==> config.mk <==
export PLATFORM = ihp-sg13g2
export DESIGN_NAME = mips_seq_divider
export DESIGN_NICKNAME = d
export VERILOG_FILES = /design/src/rtl/mips_seq_divider.sv
export SDC_FILE = /design/constraint.sdc
export NUM_CORES = 1
export LEC_CHECK = 0
export BUFFER_PORTS_ARGS = -buffer_cell sg13g2_buf_1
export CORE_ASPECT_RATIO = 0.5
export CORE_MARGIN = 25
export CORE_UTILIZATION = 45
export CTS_CLUSTER_DIAMETER = 30
export DETAILED_ROUTE_END_ITERATION = 6
export MAX_ROUTING_LAYER = Metal4
export PLACE_DENSITY = 0.67
export RECOVER_POWER = 100
export SLEW_MARGIN = 20
export SYNTH_ARGS = -nofsm -noshare
export SYNTH_HDL_FRONTEND = slang
export SYNTH_SLANG_ARGS = --single-unit
==> constraint.sdc <==
create_clock -name clock -period 7.6 [get_ports clock]
set_clock_uncertainty 0.2 [all_clocks]
set_input_delay 0.38 -clock clock [delete_from_list [all_inputs] [get_ports clock]]
set_output_delay 0.38 -clock clock [all_outputs]
set_load 0.005 [all_outputs]
==> src/rtl/mips_seq_divider.sv <==
// Multi-cycle restoring divider for DIV/DIVU: one quotient bit per cycle,
// quotient to LO, remainder to HI, with MIPS truncate-toward-zero signing.
module mips_seq_divider #(
  parameter int unsigned WIDTH = 32
) (
  input  logic             clock,
  input  logic             reset,
  input  logic             start,
  input  logic             is_signed,
  input  logic [WIDTH-1:0] dividend,
  input  logic [WIDTH-1:0] divisor,
  output logic             busy,
  output logic             done,
  output logic [WIDTH-1:0] quotient,
  output logic [WIDTH-1:0] remainder,
  output logic             div_by_zero
);

  localparam int unsigned CW = $clog2(WIDTH + 1);

  typedef enum logic [1:0] {IDLE, RUN, FIX, DONE} state_t;

  state_t           state_q, state_d;
  logic [CW-1:0]    cnt_q, cnt_d;
  logic [WIDTH:0]   acc_q, acc_d;
  logic [WIDTH-1:0] dvd_q, dvd_d;
  logic [WIDTH-1:0] dsr_q, dsr_d;
  logic             qneg_q, qneg_d;
  logic             rneg_q, rneg_d;
  logic             busy_q, busy_d;
  logic             done_q, done_d;
  logic [WIDTH-1:0] quot_q, quot_d;
  logic [WIDTH-1:0] rem_q, rem_d;
  logic             dbz_q, dbz_d;

  logic             dvd_sign, dsr_sign;
  logic [WIDTH-1:0] dvd_mag, dsr_mag;
  logic [WIDTH+1:0] shifted, diff;
  logic             borrow;

  always_comb begin
    dvd_sign = is_signed & dividend[WIDTH-1];
    dsr_sign = is_signed & divisor[WIDTH-1];
    dvd_mag  = dvd_sign ? ('0 - dividend) : dividend;
    dsr_mag  = dsr_sign ? ('0 - divisor)  : divisor;

    // Top accumulator bit is always zero between steps; it only widens the trial subtract.
    shifted = {acc_q, dvd_q[WIDTH-1]};
    diff    = shifted - {2'b00, dsr_q};
    borrow  = diff[WIDTH+1];

    state_d = state_q;
    cnt_d   = cnt_q;
    acc_d   = acc_q;
    dvd_d   = dvd_q;
    dsr_d   = dsr_q;
    qneg_d  = qneg_q;
    rneg_d  = rneg_q;
    quot_d  = quot_q;
    rem_d   = rem_q;
    dbz_d   = dbz_q;

    case (state_q)
      IDLE: begin
        if (start) begin
          acc_d = '0;
          cnt_d = CW'(WIDTH);
          dbz_d = 1'b0;
          if (divisor == '0) begin
            quot_d  = '1;
            rem_d   = dividend;
            dbz_d   = 1'b1;
            state_d = DONE;
          end else begin
            dvd_d   = dvd_mag;
            dsr_d   = dsr_mag;
            qneg_d  = dvd_sign ^ dsr_sign;
            rneg_d  = dvd_sign;
            state_d = RUN;
          end
        end
      end
      RUN: begin
        acc_d = borrow ? shifted[WIDTH:0] : diff[WIDTH:0];
        dvd_d = {dvd_q[WIDTH-2:0], ~borrow};
        cnt_d = cnt_q - CW'(1);
        if (cnt_q == CW'(1)) state_d = FIX;
      end
      FIX: begin
        quot_d  = qneg_q ? ('0 - dvd_q) : dvd_q;
        rem_d   = rneg_q ? ('0 - acc_q[WIDTH-1:0]) : acc_q[WIDTH-1:0];
        state_d = DONE;
      end
      DONE: state_d = IDLE;
      default: state_d = IDLE;
    endcase

    busy_d = (state_d == RUN) || (state_d == FIX);
    done_d = (state_d == DONE);
  end

  always_ff @(posedge clock) begin
    if (reset) begin
      state_q <= IDLE;
      cnt_q   <= '0;
      acc_q   <= '0;
      dvd_q   <= '0;
      dsr_q   <= '0;
      qneg_q  <= 1'b0;
      rneg_q  <= 1'b0;
      busy_q  <= 1'b0;
      done_q  <= 1'b0;
      quot_q  <= '0;
      rem_q   <= '0;
      dbz_q   <= 1'b0;
    end else begin
      state_q <= state_d;
      cnt_q   <= cnt_d;
      acc_q   <= acc_d;
      dvd_q   <= dvd_d;
      dsr_q   <= dsr_d;
      qneg_q  <= qneg_d;
      rneg_q  <= rneg_d;
      busy_q  <= busy_d;
      done_q  <= done_d;
      quot_q  <= quot_d;
      rem_q   <= rem_d;
      dbz_q   <= dbz_d;
    end
  end

  assign busy        = busy_q;
  assign done        = done_q;
  assign quotient    = quot_q;
  assign remainder   = rem_q;
  assign div_by_zero = dbz_q;

endmodule

Yosys cells after proc, flatten, opt, wreduce, memory -nomap -nowiden
Index checks and enable logic that the tools add are counted.

Equality and inequality tests: 10. Mux-type cells: 23. $mul: 0. $add $sub $neg: 6. Order comparisons: 0. Div/mod/pow operators: 0. Shifts and indexed selects: 0. Reduce and logical (&&, ||, !) cells: 10. Bitwise logic cells: 5.

Operator list (number): $mux 32 (10); $pmux 32 s2 (3); $sub 1x32->32 const A (4); $mux 33 (2); $pmux 33 s2 (1); $sub 34x32->34 (1); $logic_not 32->1 (1); $pmux 6 s2 (1); $reduce_and 3->1 (3); $eq 2x2->1 const B (4); $pmux 2 s4 (1); $eq 6x1->1 const B (1); $mux 2 (3); $mux 6 (1); $ne 2x2->1 const B (3); $sub 6x1->6 const B (1); $eq 2x1->1 const B (2); $reduce_and 2->1 (2); $reduce_bool 2->1 (2); $and 1x1->1 (2); $logic_not 2->1 (1); $not 1->1 (2); $logic_or 1x1->1 (1); $mux 1 (1); $xor 1x1->1 (1).

Memory bits (writable): 0. Flip-flop bits (word level): 174. Memory bits (read-only): 0. Input bits: 68. Latch bits: 0. Output and inout port bits: 67. Memories kept: 0.

Logic depth before layout (Yosys ltp)
Gate-level depths: netlist of run 1.

Word-level depth: 6. Gate-level depth with buffers: 18.

Worst setup path after synthesis of run 1
No wires, ideal clock.

Path kind: input to register. Start: in divisor[0]. End: reg dvd_q[3]. Arrival time: 2.345 ns. Stages: 16. Buffers on the path: 3. Slack: 4.931 ns. Cells stage by stage: nor4_2 > and4_2 > nand4_1 > nor4_2 > nand4_1 > nand3b_1 > nor3_2 > nor2b_2 > buf_8 > nand2b_2 > buf_16 > buf_16 > nand2_2 > o21ai_1 > nand2_2 > a21oi_2.

Longest elaborated chain between the ends: 3.

RTL lines: from (decl) (line 11) `input logic [WIDTH-1:0] divisor,`; $logic_not 32->1 (line 69) `if (divisor == '0) begin`; $ne 2x2->1 (no source line); $reduce_and 3->1 (no source line); to (signal assigned) (line 120) `dvd_q <= dvd_d;`; to (decl) (line 26) `logic [WIDTH-1:0] dvd_q, dvd_d;`.

Every way passes these cells. A chain may end at the register's enable or synchronous reset.

Final worst setup path of run 1
Start: in divisor[0]. End: reg dvd_q[9].

Same word-level chain as after synthesis.

==> run_results.csv, run 1 <==
group,metric,value,unit
placed_design,place_congestion,0.604,
critical_path,arrival,4.03,ns
clock_network,path_clk_slew,0.02,ns
clock_network,postCtsSetupRepairBufs,0,
clock_network,cts_root_buf,"buf_16",
timing,worst_pin_slew,0.527,ns
synthesis,yosysWarnings,1,
layout,stdcell_count,2020,
critical_path,start_kind,"input pin",
timing,finalCriticalPeriod,4.06,ns
routing,drc,0,
die,die_w,372,µm
timing,drv_fanout,1,
die,die_area,78400,µm²
timing,fin_crit_sh,53.4,%
critical_path,crit_slowest_cell,"nor4_1",
placed_design,dp.cells,1957,
hold_path,min_path_type,"flop to flop",
routing,top_layer,"Metal4",
layout,final_layout_size_suffix_gt1_share,4.80,%
clock_network,cts_resized,0,
global_routing,grt_pass1_wl,77700,µm
synthesis,synth.distinct_cells,41,
routing,metal4_length,1580,µm
layout,area_delta_synth_final,15.7,%
power,cellPowerDensity,116,nW/µm²
synthesis,avgSynthCellArea,14.0,µm²
die,initial_core_util,45.7,%
die,die_y,211,µm
timing,fin_tns_setup,0,ns
routing,dr.pass1.iters,5,
placed_design,hpwl,40800,µm
clock_network,clkSinkCount,174,
status,run_status,"finished with violations",
critical_path,critPathCaptureType,"flop",
synthesis,synth_area,23300,µm²
critical_path,crit_top_cell,"buf_1",
critical_path,critical_path.cell_chain,"buf_1 -> nor4_1 -> and4_2 -> nand4_1 -> nor4_1 -> nand4_1 -> nand3b_1 -> nor3_1 -> nor2b_1 -> nand2b_1 -> buf_1 -> buf_1 -> buf_1 -> buf_1 -> nand2_2 -> o21ai_1 -> nand2_2 -> a21oi_1",
critical_path,critPathKind,"input pin to flop",
routing,avgRoutedWirePerCell,24.9,µm
timing,slew_headroom,79.0,%
timing,final_max_slew_viol_count,0,
die,taps,0,
power,ir_drop,2.19,mV
routing,wirelength,50300,µm
routing,drt-initial-drc-count,624,
synthesis,netlist_instances,1663,
layout,fillers,3000,
global_routing,track_usage,11.4,%
die,core-area,51000,µm²
clock_network,ctsHoldBuffers,0,
global_routing,grt_overflow,0,
global_routing,antenna_found_initial,0,
critical_path,crit_fanout,8,
clock_network,cts_buffers,49,
timing,rsz0062_at_grt,"no",
routing,dr_wl_metal3,22900,µm
placed_design,io_buffers,134,
power,p_leak,1.62,µW
clock_network,worst_skew_pair.late_latency,0.29,ns
layout,final_nets,2076,
routing,route.vias.total,11661,
synthesis,synth_seq_area_share,36.6,%
critical_path,cpPeakStageDelay,0.45,ns
routing,ant_nets,0,
clock_network,cts_tree,"built",
die,ioPinCount,135,
clock_network,htree_num_levels,5,
global_routing,grt_pass1_vias,11759,
synthesis,ys_ff_latch,174,
routing,vias_per_cell,5.77,
routing,wl_metal2,25800,µm
global_routing,grt_max_degree,17,
power,finalPower,3120,µW
timing,finalHoldViolCount,0,
clock_network,cts_buffer_depth,3,
timing,fmax,246,MHz
timing,setup_viol,0,
critical_path,cp.required,7.57,ns
die,fp-row-count,42,
layout,n_antenna_cell,0,
status,violations,"fanout limit",
flow_run,drv_cap,0,
==> synthesized netlist by cell type (all sizes together) <==
cell | n | area share, %
nor4 | 17 | 1.3
a221oi | 50 | 3.1
nand3b | 6 | 0.33
inv | 82 | 1.9
nand3 | 74 | 2.9
nor2b | 29 | 1.1
nand4 | 31 | 1.4
xor2 | 84 | 5.2
and4 | 7 | 0.44
nand2b | 55 | 2.2
or4 | 30 | 1.9
and3 | 8 | 0.44
buf | 152 | 7.4
a22oi | 5 | 0.23
dlygate4sd2 | 1 | 0.062
o21ai | 149 | 5.8
xnor2 | 78 | 4.9
and2 | 16 | 0.62
nor3 | 46 | 1.8
a21oi | 126 | 5.3
or2 | 20 | 0.79
tiehi | 1 | 0.031
mux2 | 2 | 0.16
a21o | 8 | 0.44
nand2 | 223 | 7.5
or3 | 9 | 0.49
nor2 | 180 | 5.6
dfrbpq | 174 | 37
==> through the flow <==
stage / cell area [µm²] / hold slack (ns) / utilization (%) / setup WS, ns
after floorplan: 24600 / 0.0764 / - / 4.93
after global placement: 24800 / 0.0814 / 48.7 / 3.81
after detailed placement: 24800 / 0.0901 / 48.7 / 3.76
after CTS: 27100 / 0.0967 / 53.2 / 3.86
after global routing: 27000 / 0.108 / 52.9 / 3.20
final: 27000 / 0.0962 / 52.9 / 3.54
==> registers in the layout, summed over array words and instances (netlist names) <==
name	cells
dsr_q	32
dvd_q	32
remainder	32
cnt_q	6
rneg_q	1
qneg_q	1
done	1
busy	1
quotient	32
div_by_zero	1
state_q	2
acc_q	33
==> layer usage <==
metal | up-vias | global-route usage [%]
Metal5 | - | -
Metal2 | 5190 | 19.7
Metal4 | 0 | 0.135
Metal3 | 215 | 13.9
Metal1 | 6256 | -
==> logic make-up (layout without fill, tap and decap cells) <==
logic type,count (synthesis),count (layout),synth area share (%)
flip-flops,174,174,36.6
buffers and inverters,235,419,9.38
AO/OA/AOI/OAI,338,338,14.9
multiplexers,2,2,0.163
XOR/XNOR,162,162,10.1
AND/OR/NAND/NOR,751,751,28.8
other,1,174,0.0311
==> placed cells by master, fill, tap and decap left out, types with 7 or more instances in the layout <==
cell type	instances
buf_1	274
nor3_1	46
dfrbpq_1	174
buf_16	49
or2_1	19
nand3_1	74
nand2b_1	54
o21ai_1	149
a221oi_1	50
nor2b_1	29
nand2_2	31
nand4_1	31
a21oi_2	7
a21o_1	8
nand2_1	192
and3_1	8
nor4_1	11
xor2_1	84
or3_1	9
xnor2_1	78
or4_1	30
inv_1	96
tiehi	174
and2_1	16
a21oi_1	119
nor2_1	180
==> layout make-up <==
type	count	area, µm²	area share, %
multi-input cells	1253	12400	46.2
flip-flops and latches	174	8520	31.6
clock buffers	49	2220	8.24
repair buffers	274	1990	7.37
tie cells	174	1260	4.68
inverters	82	446	1.66
clock inverters	14	76.2	0.283
==> critical path, delay by kind of cell <==
kind                   cells  cell delay (ns)
AND/OR/NAND/NOR           11             2.68
buffers and inverters      5             0.84
AO/OA/AOI/OAI              2             0.13
==> power by group <==
group / internal (µW) / switching (µW) / total (µW)
Sequential: 1310 / 46.4 / 1360
Clock: 939 / 369 / 1310
Combinational: 173 / 282 / 455
==> final timing paths <==
check	start	endpoint	slack, ns	cells past startpoint
min	quotient[25]$_SDFFE_PP0P_	quotient[25]$_SDFFE_PP0P_	0.1	2
max	divisor[0]	dvd_q[9]$_SDFFE_PP0P_	3.54	18
max reg2reg	acc_q[11]$_SDFFE_PP0P_	acc_q[15]$_SDFFE_PP0P_	3.67	17
min reg2reg	quotient[25]$_SDFFE_PP0P_	quotient[25]$_SDFFE_PP0P_	0.1	2
(Power assumes the default switching activity.)
==> inputs of run 2 (changes only) <==
--- a/config.mk
+++ b/config.mk
@@ -5,6 +5,7 @@
 export SDC_FILE = /design/constraint.sdc
 export NUM_CORES = 1
 export LEC_CHECK = 0
+export ABC_AREA = 1
 export BUFFER_PORTS_ARGS = -buffer_cell sg13g2_buf_1
 export CORE_ASPECT_RATIO = 0.5
 export CORE_MARGIN = 25
@@ -12,7 +13,7 @@
 export CTS_CLUSTER_DIAMETER = 30
 export DETAILED_ROUTE_END_ITERATION = 6
 export MAX_ROUTING_LAYER = Metal4
-export PLACE_DENSITY = 0.67
+export PLACE_DENSITY = 0.7
 export RECOVER_POWER = 100
 export SLEW_MARGIN = 20
 export SYNTH_ARGS = -nofsm -noshare
==> constraint.sdc (replaced) <==
create_clock -name clock -period 3.5 [get_ports clock]
set_clock_uncertainty 0.2 [all_clocks]
set_input_delay 0.175 -clock clock [delete_from_list [all_inputs] [get_ports clock]]
set_output_delay 0.175 -clock clock [all_outputs]
set_load 0.005 [all_outputs]
==> run_results.csv, run 2 <==
group,metric,value,unit
die,die_y,205,µm
status,run_status,"finished with violations",
layout,fillers,2383,
timing,hold_ws,0.0582,ns
clock_network,clkSinkCount,174,
critical_path,crit_fanout,2,
routing,drc,0,
critical_path,crit_slowest_cell,"xnor2_1",
hold_path,holdPathEnd,"remainder[28]$_SDFFE_PP0P_",
layout,largest_reg_flops,33,
synthesis,yosysTopAreaCell,"dfrbpq_1",
power,p_clk_share,40.2,%
die,die_w,360,µm
timing,finalHoldViolCount,0,
clock_network,cts_tree,"built",
global_routing,grt_overflow,0,
flow_run,drv_cap,0,
synthesis,synth_seq_area_share,39.3,%
timing,setup_viol,1,
hold_path,holdPathStages,3,
placed_design,place_congestion,0.602,
critical_path,r2r-start,"acc_q[2]$_SDFFE_PP0P_",
synthesis,synth_area,21700,µm²
die,initial_core_util,46.3,%
layout,utilization,63.9,%
synthesis,ys_ff_latch,174,
die,die_area,74000,µm²
critical_path,r2r_slack,0.03,ns
routing,vias_per_cell,5.79,
critical_path,critPathCaptureType,"flop",
critical_path,reg2reg_to,"acc_q[4]$_SDFFE_PP0P_",
critical_path,reg2reg_depth,40,
timing,worst_pin_slew,0.479,ns
timing,fmax,274,MHz
placed_design,pre_cts_ws,-0.177,ns
clock_network,htree_num_levels,5,
clock_network,path_clk_slew,0.02,ns
die,fp-row-count,40,
power,pwr-share-seq,42.2,%
layout,final_nets,2332,
hold_path,min-delay-start,"dividend[28]",
routing,avgRoutedWirePerCell,24.9,µm
timing,drv_fanout,1,
routing,route.vias.total,13177,
timing,fin_crit_sh,104,%
critical_path,cpPeakStageDelay,0.12,ns
die,ioPinCount,135,
routing,drt-initial-drc-count,904,
layout,n_antenna_cell,0,
layout,largest-register,"acc_q",
placed_design,io_buffers,134,
power,ir_drop,7.03,mV
routing,ant_nets,0,
clock_network,cts_root_buf,"buf_16",
hold_path,min_path_type,"input pin to flop",
critical_path,arrival,3.62,ns
global_routing,track_usage,11.9,%
status,violations,"fanout limit, setup timing",
synthesis,ys.flop_type,"dfrbpq_1",
critical_path,start_kind,"input pin",
synthesis,yosysWarnings,1,
global_routing,grt_pass1_vias,11666,
synthesis,post-synth-top-count-cell,"a21oi_1",
layout,final_layout_size_suffix_gt1_share,13.8,%
clock_network,worst_skew_pair.late_latency,0.29,ns
critical_path,cp.required,3.46,ns
routing,wirelength,56600,µm
power,pwr-share-comb,17.6,%
critical_path,crit_top_cell,"buf_1",
routing,dr.pass1.iters,5,
synthesis,synth.distinct_cells,36,
synthesis,synth_common_cells,"a21oi_1, nand2_1, o21ai_1, dfrbpq_1, nor2_1",
timing,rsz0062_at_grt,"yes",
global_routing,antenna_found_initial,0,
synthesis,yosysTopAreaCellShare,39.3,%
timing,final_max_slew_viol_count,0,
power,cellPowerDensity,236,nW/µm²
global_routing,grt_pass1_wl,76800,µm
synthesis,netlist_instances,1580,
clock_network,cts_buffers,49,
power,p_sw,1600,µW
critical_path,critPathKind,"input pin to flop",
global_routing,grt_max_degree,17,
die,core-area,46800,µm²
timing,finalCriticalPeriod,3.65,ns
synthesis,avgSynthCellArea,13.7,µm²
synthesis,synthTopCellsByArea,"dfrbpq_1, a21oi_1, o21ai_1, nand2_1, nor2_1",
clock_network,cts_buffer_depth,3,
power,internal_power,5450,µW
timing,fin_ws,-0.154,ns
layout,mostFrequentLayoutCells,"buf_1, a21oi_1, o21ai_1",
timing,slew_headroom,80.9,%
layout,layout_commonest_cell,"buf_1",
power,swShare,22.7,%
layout,area_delta_synth_final,38.0,%
power,p_leak,1.27,µW
die,taps,0,
placed_design,hpwl,39100,µm
==> run 2: cell types whose count changed after synthesis, moves of 30 or more <==
cell | previous run | this run
nand3_1 | 74 | 43
a21oi_1 | 107 | 273
or4_1 | 30 | 0
nor2_1 | 180 | 136
nand4_1 | 31 | 1
buf_1 | 96 | 37
a221oi_1 | 50 | 0
xor2_1 | 84 | 20
nor3_1 | 45 | 75
nor2_2 | 0 | 37
a22oi_1 | 5 | 47
==> run 2: what timing repair did <==
action / in CTS / in global routing
gates resized for setup: 1 / 185
setup endpoints to repair: 4 / 164
hold endpoints to repair: 67 / 0
hold buffers: 63 / 0
setup buffers: 0 / 204
pin swaps: 0 / 86
==> run 2: worst max-delay path by stage <==
stage	cells after the start	slack [ns]	from	end
2_1_floorplan	39	0.44	acc_q[0]$_SDFFE_PP0P_	acc_q[1]$_SDFFE_PP0P_
3_3_place_gp	35	-0.09	divisor[1]	quotient[8]$_SDFFE_PP0P_
3_5_place_dp	35	-0.18	divisor[1]	quotient[5]$_SDFFE_PP0P_
4_1_cts	30	0.01	dividend[0]	dvd_q[31]$_SDFFE_PP0P_
5_1_grt	46	-0.24	divisor[1]	dsr_q[2]$_SDFFE_PP0P_
6_report	46	-0.15	divisor[1]	dsr_q[2]$_SDFFE_PP0P_
==> run 2: area by class of cell <==
type	instances	area [µm²]	share of cell area [%]
Clock buffer	49	2220	7.43
Clock inverter	14	76.2	0.255
Inverter	131	856	2.86
Multi-Input combinational cell	1171	11300	37.8
Sequential cell	174	8530	28.5
Tie cell	174	1260	4.22
Timing Repair Buffer	563	5660	18.9
==> run 2: per-stage QoR <==
| stage | cells | cell area [µm²] | power [µW] | TNS [ns] |
|---|---|---|---|---|
| after detailed placement | 1952 | 24000 | 3940 | -9.90 |
| after global placement | 1952 | 24000 | 3920 | -3.21 |
| after floorplan | 1753 | 22900 | 3690 | 0 |
| after CTS | 2078 | 27400 | 6830 | 0 |
| final | 2276 | 29900 | 7050 | -0.154 |
| after global routing | 2276 | 29900 | 7280 | -17.99 |
==> run 2: power by group through the flow <==
stage | registers [µW] | logic, µW | clock network, µW
3_5_place_dp | 2990 | 954 | 0
4_1_cts | 2970 | 1010 | 2850
6_report | 2970 | 1240 | 2840
3_3_place_gp | 2980 | 939 | 0
5_1_grt | 2990 | 1360 | 2940
2_1_floorplan | 2950 | 742 | 0
==> run 2: worst max-delay path: cells and delay by family <==
family	cells	cell delay [ns]
buffers and inverters	43	3.11
AOI/OAI and AO/OA	2	0.18
xor gates and xnor gates	1	0.12
==> run 2: logic make-up (layout without fill, tap and decap cells) <==
family | Yosys count | after routing | share of synthesized area [%]
AND/OR/NAND/NOR | 581 | 581 | 23.2
AO/OA/AOI/OAI | 520 | 520 | 22.7
buffers and inverters | 234 | 757 | 10.1
flip-flops | 174 | 174 | 39.3
other | 1 | 174 | 0.0335
XOR/XNOR | 70 | 70 | 4.69
==> run 2: routing by layer <==
layer   wire (µm)  up-vias  track usage [%]
Metal5          0        -                -
Metal4       4070        0           0.0230
Metal3      23400      596             14.1
Metal1          -     6675                -
Metal2      29100     5906             21.2
==> inputs of run 3 (changes only) <==
--- a/config.mk
+++ b/config.mk
@@ -5,7 +5,6 @@
 export SDC_FILE = /design/constraint.sdc
 export NUM_CORES = 1
 export LEC_CHECK = 0
-export ABC_AREA = 1
 export BUFFER_PORTS_ARGS = -buffer_cell sg13g2_buf_1
 export CORE_ASPECT_RATIO = 0.5
 export CORE_MARGIN = 25
@@ -13,7 +12,7 @@
 export CTS_CLUSTER_DIAMETER = 30
 export DETAILED_ROUTE_END_ITERATION = 6
 export MAX_ROUTING_LAYER = Metal4
-export PLACE_DENSITY = 0.7
+export PLACE_DENSITY = 0.69
 export RECOVER_POWER = 100
 export SLEW_MARGIN = 20
 export SYNTH_ARGS = -nofsm -noshare
==> run_results.csv, run 3 (synthesized netlist as in run 1, its figures left out) <==
group,metric,value,unit
global_routing,grt_pass1_wl,78700,µm
routing,route.vias.total,12039,
timing,finalCriticalPeriod,3.27,ns
critical_path,critPathCapture,"remainder[26]$_SDFFE_PP0P_",
layout,postLayoutCellArea,27700,µm²
routing,metal4_length,2050,µm
global_routing,antenna_found_initial,0,
layout,largest_reg_flops,33,
clock_network,clkSinkCount,174,
hold_path,holdPathStages,5,
power,internal_power,5320,µW
status,violations,"fanout limit",
placed_design,placed_cell_area,25000,µm²
clock_network,worst_skew_pair.late_latency,0.29,ns
global_routing,grt_overflow,0,
global_routing,grt_max_degree,17,
timing,final_max_slew_viol_count,0,
clock_network,cts_buffer_depth,3,
clock_network,cts_buffers,49,
layout,area_delta_synth_final,19.0,%
die,core-area,51000,µm²
layout,largest-register,"acc_q",
clock_network,cts_root_buf,"buf_16",
power,swShare,22.2,%
layout,n_antenna_cell,0,
critical_path,cp.required,3.46,ns
critical_path,critPathKind,"input pin to flop",
clock_network,path_clk_slew,0.02,ns
power,p_leak,1.58,µW
routing,avgRoutedWirePerCell,24.7,µm
flow_run,drv_cap,0,
critical_path,start_kind,"input pin",
die,taps,0,
layout,final_layout_size_suffix_gt1_share,5.21,%
power,pwr-share-seq,43.1,%
critical_path,critPathCaptureType,"flop",
timing,fin_tns_setup,0,ns
routing,drt-initial-drc-count,654,
routing,wirelength,51100,µm
placed_design,io_buffers,134,
critical_path,crit_fanout,8,
global_routing,grt_pass1_vias,11957,
timing,drv_fanout,1,
critical_path,worstSetupStartpoint,"divisor[0]",
timing,hold_ws,0.0212,ns
placed_design,hpwl,41100,µm
critical_path,reg2reg_to,"acc_q[13]$_SDFFE_PP0P_",
clock_network,htree_num_levels,5,
routing,ant_nets,0,
critical_path,arrival,3.23,ns
routing,dr.pass1.iters,5,
status,run_status,"finished with violations",
die,ioPinCount,135,
layout,mostFrequentLayoutCells,"buf_1, nand2_1, nor2_1",
routing,dr_wl_metal3,22500,µm
timing,fmax,306,MHz
global_routing,track_usage,11.6,%
placed_design,place_congestion,0.586,
die,die_y,211,µm
power,p_clk_share,41.4,%
routing,vias_per_cell,5.81,
timing,setup_viol,0,
timing,worst_pin_slew,0.536,ns
clock_network,cts_resized,0,
critical_path,r2r-start,"acc_q[11]$_SDFFE_PP0P_",
die,die_w,372,µm
clock_network,cts_tree,"built",
die,die_area,78400,µm²
timing,rsz0062_at_grt,"no",
power,cellPowerDensity,247,nW/µm²
timing,slew_headroom,78.6,%
die,fp-row-count,42,
hold_path,min_path_type,"input pin to flop",
timing,finalHoldViolCount,0,
critical_path,r2r_slack,0.31,ns
die,initial_core_util,45.7,%
layout,layout_commonest_cell,"buf_1",
routing,wl_metal2,26600,µm
critical_path,reg2reg_depth,16,
power,ir_drop,5.60,mV
power,p_sw,1520,µW
layout,final_nets,2127,
timing,fin_crit_sh,93.4,%
power,pwr-share-comb,15.5,%
routing,drc,0,
-- run 3: power groups by stage --
stage | clock network [µW] | registers (µW) | logic, µW
3_3_place_gp | 0 | 2970 | 1020
4_1_cts | 2850 | 2950 | 1060
6_report | 2830 | 2950 | 1060
2_1_floorplan | 0 | 2910 | 834
3_5_place_dp | 0 | 2970 | 1030
5_1_grt | 2940 | 2970 | 1180
-- run 3: stage by stage --
step	power (µW)	utilization (%)	setup slack (ns)	cells
4_1_cts	6860	54.5	0.199	2066
3_5_place_dp	4000	49.0	0.315	1972
6_report	6850	54.4	0.232	2071
2_1_floorplan	3740	-	0.994	1836
3_3_place_gp	3980	49.0	0.411	1972
5_1_grt	7090	54.4	0.0400	2071
-- run 3: final cells by class --
type | instances | area, µm²
inverter | 82 | 446
sequential | 174 | 8520
multi-input combinational | 1253 | 12500
tie | 174 | 1260
timing repair buffer | 325 | 2710
clock inverter | 14 | 76.2
clock buffer | 49 | 2220
fill | 2987 | 23200
-- run 3: how the worst min path moves through the flow --
stage / start / endpoint / slack, ns
after floorplan: remainder[31]$_SDFFE_PP0P_ / remainder[31]$_SDFFE_PP0P_ / 0.08
after global placement: remainder[31]$_SDFFE_PP0P_ / remainder[31]$_SDFFE_PP0P_ / 0.08
after detailed placement: remainder[31]$_SDFFE_PP0P_ / remainder[31]$_SDFFE_PP0P_ / 0.09
after CTS: divisor[30] / dsr_q[31]$_SDFFE_PP0P_ / 0.002
after global routing: dividend[25] / remainder[25]$_SDFFE_PP0P_ / 0.03
final: dividend[24] / remainder[24]$_SDFFE_PP0P_ / 0.02
-- run 3: layer usage --
layer	share of wire (%)	track usage (%)
Metal2	52	20.5
Metal3	44	13.6
Metal4	4.0	0.151
Metal5	0	-
-- run 3: critical path, cell delays in order --
cell	delay [ns]
dlygate4sd3_1	0.36
buf_1	0.13
nor4_2	0.19
and4_2	0.23
nand4_1	0.19
nor4_2	0.22
nand4_1	0.20
nand3b_1	0.23
nor3_2	0.16
nor2b_2	0.15
buf_8	0.10
buf_1	0.07
a21oi_1	0.16
buf_1	0.24
buf_1	0.13
buf_1	0.15
nor2_1	0.09
nor3_1	0.05
-- run 3: what timing repair did --
item,in CTS,in global routing
setup endpoints to repair,0,8
hold endpoints to repair,30,0
setup buffers,0,5
hold buffers,31,0
